[config.mk]
export PLATFORM = ihp-sg13g2
export DESIGN_NAME = game_flow_ctrl
export DESIGN_NICKNAME = d
export VERILOG_FILES = /design/src/rtl/game_flow_ctrl.sv
export SDC_FILE = /design/constraint.sdc
export NUM_CORES = 1
export LEC_CHECK = 0
export BUFFER_PORTS_ARGS = -buffer_cell sg13g2_buf_4
export CAP_MARGIN = 25
export CORE_UTILIZATION = 66
export CTS_BUF_LIST = sg13g2_buf_8
export CTS_CLUSTER_DIAMETER = 100
export DETAILED_ROUTE_END_ITERATION = 10
export PLACE_DENSITY = 0.89
export SETUP_SLACK_MARGIN = 0.15
export SKIP_CTS_REPAIR_TIMING = 1
export SLEW_MARGIN = 20
export SYNTH_ARGS = -nofsm -noshare
export SYNTH_HDL_FRONTEND = slang
export SYNTH_SLANG_ARGS = --single-unit
[constraint.sdc]
create_clock -name clk -period 7.6 [get_ports clk]
set_input_delay 1.52 -clock clk [delete_from_list [all_inputs] [get_ports clk]]
set_output_delay 1.52 -clock clk [all_outputs]
set_load 0.02 [all_outputs]
[src/rtl/game_flow_ctrl.sv]
// Game-level screen sequencer: splash -> play -> dying -> game-over, with
// BCD survival timer, best-time tracking and engine restart pulse.
module game_flow_ctrl #(
  parameter int unsigned CLK_HZ            = 100_000_000,
  parameter int unsigned SPLASH_CYCLES     = 500_000_000,
  parameter int unsigned OVER_DELAY_CYCLES = 5_000
) (
  input  logic        clk,
  input  logic        clr,
  input  logic        f_tick,
  input  logic        game_over,
  input  logic        start_btn,
  output logic        game_begin,
  output logic        game_over_display,
  output logic [1:0]  bam_sel,
  output logic        cloud_en,
  output logic        engine_rst,
  output logic [15:0] score_bcd,
  output logic [15:0] best_bcd
);

  localparam logic [31:0] SPLASH_LAST = 32'(SPLASH_CYCLES - 1);
  localparam logic [31:0] OVER_LAST   = 32'(OVER_DELAY_CYCLES - 1);
  localparam logic [31:0] SEC_LAST    = 32'(CLK_HZ - 1);

  typedef enum logic [1:0] {
    ST_SPLASH = 2'd0,
    ST_PLAY   = 2'd1,
    ST_DYING  = 2'd2,
    ST_OVER   = 2'd3
  } state_t;

  state_t      r_state;
  state_t      w_state_next;
  logic [31:0] r_timer;
  logic [31:0] w_timer_next;
  logic [31:0] r_presc;
  logic [31:0] w_presc_next;
  logic        r_armed;
  logic        w_armed_next;
  logic [15:0] r_score;
  logic [15:0] w_score_next;
  logic [15:0] r_best;
  logic [15:0] w_best_next;

  logic        r_btn_meta;
  logic        r_btn_sync;
  logic        r_btn_prev;
  logic        w_start_edge;

  logic        r_game_begin;
  logic        r_over_disp;
  logic [1:0]  r_bam_sel;
  logic        r_cloud_en;
  logic        r_engine_rst;
  logic        w_game_begin_next;
  logic        w_over_disp_next;
  logic [1:0]  w_bam_sel_next;
  logic        w_cloud_en_next;
  logic        w_engine_rst_next;
  logic        w_enter_play;

  // BCD +1 with ripple carry across digits; holds at 9999.
  logic [4:0]  w_carry;
  logic [15:0] w_score_inc_raw;
  logic [15:0] w_score_inc;

  assign w_carry[0] = 1'b1;

  generate
    for (genvar gi = 0; gi < 4; gi++) begin : g_bcd_digit
      logic w_nine;
      assign w_nine = (r_score[gi*4 +: 4] == 4'd9);
      assign w_carry[gi+1] = w_carry[gi] & w_nine;
      assign w_score_inc_raw[gi*4 +: 4] =
        !w_carry[gi] ? r_score[gi*4 +: 4] :
        w_nine       ? 4'd0 :
                       r_score[gi*4 +: 4] + 4'd1;
    end
  endgenerate

  assign w_score_inc  = w_carry[4] ? r_score : w_score_inc_raw;
  assign w_start_edge = r_btn_sync & ~r_btn_prev;

  always_ff @(posedge clk or posedge clr) begin
    if (clr) begin
      r_btn_meta <= 1'b0;
      r_btn_sync <= 1'b0;
      r_btn_prev <= 1'b0;
    end else begin
      r_btn_meta <= start_btn;
      r_btn_sync <= r_btn_meta;
      r_btn_prev <= r_btn_sync;
    end
  end

  always_comb begin
    w_state_next = r_state;
    w_timer_next = r_timer;
    w_presc_next = r_presc;
    w_armed_next = r_armed;
    w_score_next = r_score;
    w_best_next  = r_best;
    w_enter_play = 1'b0;

    case (r_state)
      ST_SPLASH: begin
        if (w_start_edge || (r_timer == SPLASH_LAST)) begin
          w_enter_play = 1'b1;
        end else begin
          w_timer_next = r_timer + 32'd1;
        end
      end
      ST_PLAY: begin
        // A death in the same cycle as a second boundary freezes the score first.
        if (r_armed && game_over) begin
          w_state_next = ST_DYING;
          w_timer_next = 32'd0;
        end else begin
          if (r_presc == SEC_LAST) begin
            w_presc_next = 32'd0;
            w_score_next = w_score_inc;
          end else begin
            w_presc_next = r_presc + 32'd1;
          end
          if (f_tick) begin
            w_armed_next = 1'b1;
          end
        end
      end
      ST_DYING: begin
        if (r_timer == OVER_LAST) begin
          w_state_next = ST_OVER;
          if (r_score > r_best) begin
            w_best_next = r_score;
          end
        end else begin
          w_timer_next = r_timer + 32'd1;
        end
      end
      ST_OVER: begin
        if (w_start_edge) begin
          w_enter_play = 1'b1;
        end
      end
      default: begin
        w_state_next = ST_SPLASH;
        w_timer_next = 32'd0;
      end
    endcase

    if (w_enter_play) begin
      w_state_next = ST_PLAY;
      w_timer_next = 32'd0;
      w_presc_next = 32'd0;
      w_armed_next = 1'b0;
      w_score_next = 16'h0000;
    end

    w_engine_rst_next = w_enter_play;
    w_game_begin_next = (w_state_next != ST_SPLASH);
    w_over_disp_next  = (w_state_next == ST_OVER);
    w_cloud_en_next   = (w_state_next == ST_PLAY) || (w_state_next == ST_DYING);
    case (w_state_next)
      ST_SPLASH: w_bam_sel_next = 2'd0;
      ST_OVER:   w_bam_sel_next = 2'd2;
      default:   w_bam_sel_next = 2'd1;
    endcase
  end

  always_ff @(posedge clk or posedge clr) begin
    if (clr) begin
      r_state      <= ST_SPLASH;
      r_timer      <= 32'd0;
      r_presc      <= 32'd0;
      r_armed      <= 1'b0;
      r_score      <= 16'h0000;
      r_best       <= 16'h0000;
      r_game_begin <= 1'b0;
      r_over_disp  <= 1'b0;
      r_bam_sel    <= 2'd0;
      r_cloud_en   <= 1'b0;
      r_engine_rst <= 1'b0;
    end else begin
      r_state      <= w_state_next;
      r_timer      <= w_timer_next;
      r_presc      <= w_presc_next;
      r_armed      <= w_armed_next;
      r_score      <= w_score_next;
      r_best       <= w_best_next;
      r_game_begin <= w_game_begin_next;
      r_over_disp  <= w_over_disp_next;
      r_bam_sel    <= w_bam_sel_next;
      r_cloud_en   <= w_cloud_en_next;
      r_engine_rst <= w_engine_rst_next;
    end
  end

  assign game_begin        = r_game_begin;
  assign game_over_display = r_over_disp;
  assign bam_sel           = r_bam_sel;
  assign cloud_en          = r_cloud_en;
  assign engine_rst        = r_engine_rst;
  assign score_bcd         = r_score;
  assign best_bcd          = r_best;

endmodule

==> results of run 1 <==
final timing paths:
path / endpoint / slack, ps / cells past startpoint
worst min-delay path: r_btn_sync / 190 / 0
worst min register to register: r_btn_sync / 190 / 0
worst max register to register: r_timer[2] / 5300 / 10
min in group asynchronous: r_presc[6] / 1530 / 2
worst max-delay path: r_timer[8] / 4850 / 7
max in group clk: score_bcd[7] / 4980 / 9
sequential cells by signal, indices dropped and copies added, names as in the netlist, 2 cells and up:
| name | flops |
|---|---|
| r_presc | 32 |
| r_timer | 32 |
| best_bcd | 16 |
| score_bcd | 16 |
| bam_sel | 2 |
| r_state | 2 |
placed cells by master (no fill, tap or decap), types with 20 or more instances in the layout:
cell / n
o21ai_1: 70
xor2_1: 27
a21oi_1: 24
and2_1: 22
nor2_1: 74
inv_1: 28
nand4_1: 25
nor2b_1: 22
buf_1: 44
dfrbpq_1: 106
nand3_1: 34
nor3_1: 20
buf_4: 42
xnor2_1: 20
nand2_1: 58
report_power, final:
group / internal, mW / switching, mW
Combinational: 0.0608 / 0.136
Sequential: 0.793 / 0.0196
Clock: 0.165 / 0.130
metrics by stage:
step / utilization, % / instance area, µm² / std cells / setup WS, ps / hold WS [ps]
floorplan: - / 10800 / 674 / 4050 / 184
global placement: 70.8 / 11200 / 715 / 4700 / 185
detailed placement: 70.8 / 11200 / 715 / 4640 / 186
CTS: 73.6 / 11700 / 738 / 4850 / 195
global route: 73.6 / 11700 / 738 / 4760 / 204
finish: 73.6 / 11700 / 738 / 4850 / 193
cell type report:
type / count / share of cell area (%)
Timing Repair Buffer: 86 / 7.96
Inverter: 23 / 1.18
Sequential cell: 106 / 44.5
Multi-Input combinational cell: 500 / 42.6
Clock buffer: 17 / 3.44
Clock inverter: 6 / 0.280
kinds of logic (layout without fill, tap and decap cells):
logic type | Yosys count | count (layout)
simple gates | 331 | 331
compound gates | 109 | 109
flops | 106 | 106
buf+inv | 68 | 132
xor+xnor | 47 | 47
mux | 13 | 13
cell usage after synthesis (5+ instances only):
library cell,count
a21o_1,6
a21oi_1,24
a22oi_1,5
and2_1,22
and3_1,14
and4_1,9
buf_1,23
buf_2,14
buf_8,6
dfrbpq_1,106
inv_1,22
mux2_1,13
nand2_1,58
nand2b_1,19
nand3_1,34
nand4_1,25
nor2_1,74
nor2b_1,22
nor3_1,20
nor4_1,15
o21ai_1,70
or2_1,5
xnor2_1,20
xor2_1,27
routing by layer:
layer	track usage (%)	wire, µm	vias up
Metal5	0	0	-
Metal4	0.382	903	0
Metal3	14.9	8170	183
Metal2	25.2	9550	2320
Metal1	-	-	2523
critical path, stage by stage:
cell and delay [ps]:
buf_4 60, inv_1 70, buf_1 180, buf_1 240, buf_1 260, buf_1 230
buf_1 240
==> results.py, run 1 <==
metrics = {
    "synthesis": {
        "netlist_area_mm2": 0.0108,
        "synth.top_cells.by_area": "dfrbpq_1 48%, o21ai_1 5.9%, nor2_1 5.0%",
        "syn_inst": 674,
        "muxShareOfSynthArea_pct": 2.19,
        "ys_ff_latch": 106,
        "avgSynthCellArea_um2": 16.0,
        "yosysTopAreaCell": "dfrbpq_1",
        "synth_comb_area_leader": "simple AND/OR/NAND/NOR gates",
        "synth_top_area_share_pct": 48.2,
        "yosysSeqAreaShare_pct": 48.2,
        "synth_compound_area_share_pct": 9.67,
        "synth_cell_types": 33,
        "synth-simple-area-share_pct": 28.0,
        "synthesis.nets": 679,
        "ys_warn_count": 1,
        "yosys_most_used_dff": "dfrbpq_1",
        "synth-xor-area-share_pct": 6.33,
    },
    "global_routing": {
        "antenna_found_initial": 0,
        "overflow": 0,
        "grt_pass1_vias": 4941,
        "grt_max_degree": 17,
        "grt_use_total_pct": 9.80,
        "grt_pass1_wl_um": 30700,
    },
    "run_status": {
        "violations": "max-fanout violations",
        "status": "finished, violations left",
    },
    "detailed_routing": {
        "drt-pass1-iter-count": 5,
        "vias": 5026,
        "wl_per_cell_um": 25.2,
        "drt-vias-per-instance": 6.81,
        "drt_iter0_drc": 333,
        "wirelength_um": 18600,
        "ant_nets": 0,
        "drcViolationCount": 0,
    },
    "clock_tree": {
        "clock-root-buffer": "buf_8",
        "numCtsBuffers": 17,
        "clkSlewWorstSetupHoldPaths_ps": 30,
        "clock_latency_ps": 230,
        "cts_tree": "done",
        "clock_sink_count": 106,
        "htree_levels": 4,
        "clock_path_buffers": 2,
    },
    "floorplanning": {
        "nWellTaps": 0,
        "initial_core_util_pct": 67.9,
        "num_rows": 33,
        "coreArea_mm2": 0.0159,
        "die_y_um": 163,
        "io_pins": 43,
        "fp.dieW_um": 163,
        "die-area_mm2": 0.0265,
    },
    "setup_path": {
        "crit_type": "input pin to asynchronous set/reset pin",
        "crit_fanout": 8,
        "cp.required_ps": 7650,
        "end_kind": "asynchronous set/reset pin",
        "worstPathArrival_ps": 2800,
        "r2r-start": "r_timer[0]",
        "startpoint": "clr",
        "startpoint_type": "input pin",
    },
    "timing": {
        "max_freq_mhz": 364,
        "fin_crit_sh_pct": 36.2,
        "drv_fanout": 1,
        "tns_ps": 0,
        "final_max_slew_viol_count": 0,
        "grt_setup_unrepaired": "no",
        "relSlewSlack_pct": 84.3,
        "finalSetupViolCount": 0,
        "worst_slew_pin_slew_ps": 394,
        "finClkSkew_ps": 3.70,
        "hold_viol": 0,
        "fin_crit_ps": 2750,
    },
    "place": {
        "dp_hpwl_um": 14200,
        "port_buffers": 42,
        "place_congestion": 0.467,
    },
    "hold_path": {
        "hp-class": "register to register",
        "hp-start": "r_btn_meta",
    },
    "final_layout": {
        "nNetsFinal": 739,
        "n_antenna_cell": 0,
        "drive_gt1_share_pct": 8.94,
        "multi_input_area_mm2": 0.00498,
        "regArea_mm2": 0.00519,
        "area_delta_synth_final_pct": 8.34,
        "nFillCells": 664,
    },
    "power_and_ir_drop": {
        "p_leak_nw": 340,
        "p_total_mw": 1.31,
        "ir_drop_uv": 1610,
        "power_density_mw_per_mm2": 112,
    },
    "run": {
        "drv_cap": 0,
    },
}
No activity file was read; power rests on OpenSTA's default activity.
==> run 2, diff against run 1 <==
--- a/config.mk
+++ b/config.mk
@@ -7,11 +7,11 @@
 export LEC_CHECK = 0
 export BUFFER_PORTS_ARGS = -buffer_cell sg13g2_buf_4
 export CAP_MARGIN = 25
-export CORE_UTILIZATION = 66
+export CORE_UTILIZATION = 56
 export CTS_BUF_LIST = sg13g2_buf_8
 export CTS_CLUSTER_DIAMETER = 100
 export DETAILED_ROUTE_END_ITERATION = 10
-export PLACE_DENSITY = 0.89
+export PLACE_DENSITY = 0.8
 export SETUP_SLACK_MARGIN = 0.15
 export SKIP_CTS_REPAIR_TIMING = 1
 export SLEW_MARGIN = 20
==> constraint.sdc (replaced) <==
create_clock -name clk -period 2.35 [get_ports clk]
set_input_delay 0.47 -clock clk [delete_from_list [all_inputs] [get_ports clk]]
set_output_delay 0.47 -clock clk [all_outputs]
set_load 0.02 [all_outputs]
==> results.py, run 2 (synthesis results as in run 1) <==
metrics = {
    "setup_path": {
        "reg2reg_depth": 9,
        "r2r-start": "r_timer[0]",
        "slowest_stage": "and4_1",
        "startpoint_type": "register",
        "end_kind": "register",
        "rr_endpoint": "r_timer[12]",
        "critical_path.cell_chain": "and4_1 > nand4_1 > or4_1 > a21o_1 > nand2_1 > buf_1 > nand2b_1 > nor3_1 > or2_1",
        "crit_fanout": 8,
        "worstPathArrival_ps": 2140,
        "cp.required_ps": 2470,
        "startpoint": "r_timer[0]",
        "reg2reg_slack_ps": 330,
        "crit_type": "register to register",
        "max_stage_delay_ps": 280,
    },
    "detailed_routing": {
        "wl_per_cell_um": 24.7,
        "drcViolationCount": 0,
        "drt-vias-per-instance": 6.63,
        "drt-pass1-iter-count": 5,
        "drt_iter0_drc": 340,
        "wirelength_um": 18300,
        "vias": 4916,
        "ant_nets": 0,
    },
    "hold_path": {
        "hp-class": "register to register",
        "worstHoldEndpoint": "r_btn_sync",
        "hold_depth": 0,
        "hp-start": "r_btn_meta",
    },
    "power_and_ir_drop": {
        "p_total_mw": 4.22,
        "power_density_mw_per_mm2": 361,
        "p_leak_nw": 515,
        "ir_drop_uv": 14300,
    },
    "final_layout": {
        "drive_gt1_share_pct": 9.72,
        "fin_util_pct": 62.2,
        "layout_top_registers": "r_presc (32), r_timer (32)",
        "nNetsFinal": 742,
        "layout_common_cells": "106 x dfrbpq_1, 74 x nor2_1, 70 x o21ai_1",
        "n_antenna_cell": 0,
        "stdcell_count": 741,
        "area_delta_synth_final_pct": 8.64,
        "nFillCells": 929,
        "layout_commonest_cell": "dfrbpq_1",
        "finalInstanceArea_mm2": 0.0117,
    },
    "timing": {
        "tns_ps": 0,
        "whs_ps": 195,
        "worst_slew_pin_slew_ps": 337,
        "hold_viol": 0,
        "max_freq_mhz": 495,
        "relSlewSlack_pct": 86.5,
        "grt_setup_unrepaired": "no",
        "finClkSkew_ps": 7.78,
        "setup_slack_ps": 330,
        "fin_crit_ps": 2020,
        "drv_fanout": 1,
        "fin_crit_sh_pct": 85.9,
        "finalSetupViolCount": 0,
        "final_max_slew_viol_count": 0,
    },
    "run_status": {
        "status": "finished, violations left",
        "violations": "max-fanout violations",
    },
    "floorplanning": {
        "num_rows": 36,
        "fp.dieW_um": 174,
        "coreArea_mm2": 0.0188,
        "die_y_um": 174,
        "initial_core_util_pct": 57.3,
        "nWellTaps": 0,
        "die-area_mm2": 0.0302,
        "io_pins": 43,
    },
    "run": {
        "drv_cap": 0,
    },
    "clock_tree": {
        "clock_latency_ps": 230,
        "clkSlewWorstSetupHoldPaths_ps": 30,
        "numCtsBuffers": 17,
        "clock_sink_count": 106,
        "clock_path_buffers": 2,
        "clock-root-buffer": "buf_8",
        "cts_tree": "done",
        "htree_levels": 4,
    },
    "global_routing": {
        "grt_max_degree": 17,
        "antenna_found_initial": 0,
        "grt_pass1_wl_um": 30100,
        "grt_pass1_vias": 4834,
        "overflow": 0,
        "grt_use_total_pct": 8.36,
    },
    "place": {
        "place_ws_ps": 364,
        "dp_hpwl_um": 14200,
        "port_buffers": 42,
        "post_dp_cell_area_mm2": 0.0113,
        "place_inst": 718,
        "place_congestion": 0.510,
    },
}
==> run 2: cell count changes in the layout (fill, tap and decap cells not counted), sizes merged <==
| cell | delta |
|---|---|
| buf | +3 |
==> run 2: critical path, delay by kind of cell (launching register included) <==
family                 cells  cell delay (ps)
AOI/OAI and AO/OA          1              220
and+or+nand+nor            7             1220
DFF                        1              250
buffers and inverters      1              190
==> run 2: power by group <==
group / total [mW] / internal [mW] / switching [mW]
clock network: 0.958 / 0.535 / 0.423
logic: 0.637 / 0.203 / 0.434
registers: 2.63 / 2.56 / 0.0642
==> run 2: layout make-up <==
| type | instances | area (µm²) | share of cell area [%] |
|---|---|---|---|
| multi-input combinational | 500 | 4980 | 42.5 |
| clock inverter | 6 | 32.7 | 0.279 |
| clock buffer | 17 | 401 | 3.43 |
| timing repair buffer | 89 | 960 | 8.20 |
| inverter | 23 | 140 | 1.19 |
| sequential | 106 | 5190 | 44.4 |
==> run 2: worst max-delay path by stage <==
| stage | slack, ps | depth (start not counted) | endpoint |
|---|---|---|---|
| 4_1_cts | 350 | 9 | score_bcd[6] |
| 6_report | 330 | 9 | r_timer[12] |
| 3_5_place_dp | 360 | 9 | r_timer[12] |
| 5_1_grt | 160 | 9 | r_timer[12] |
| 3_3_place_gp | 450 | 9 | score_bcd[6] |
| 2_1_floorplan | 660 | 11 | best_bcd[8] |
==> run 2: metal layers <==
layer   wire length (µm)  track usage (%)  up-vias
Metal3              8150             12.9      117
Metal1                 -                -     2539
Metal2              9570             21.5     2258
Metal4               571                0        2
Metal5                 0                0        -
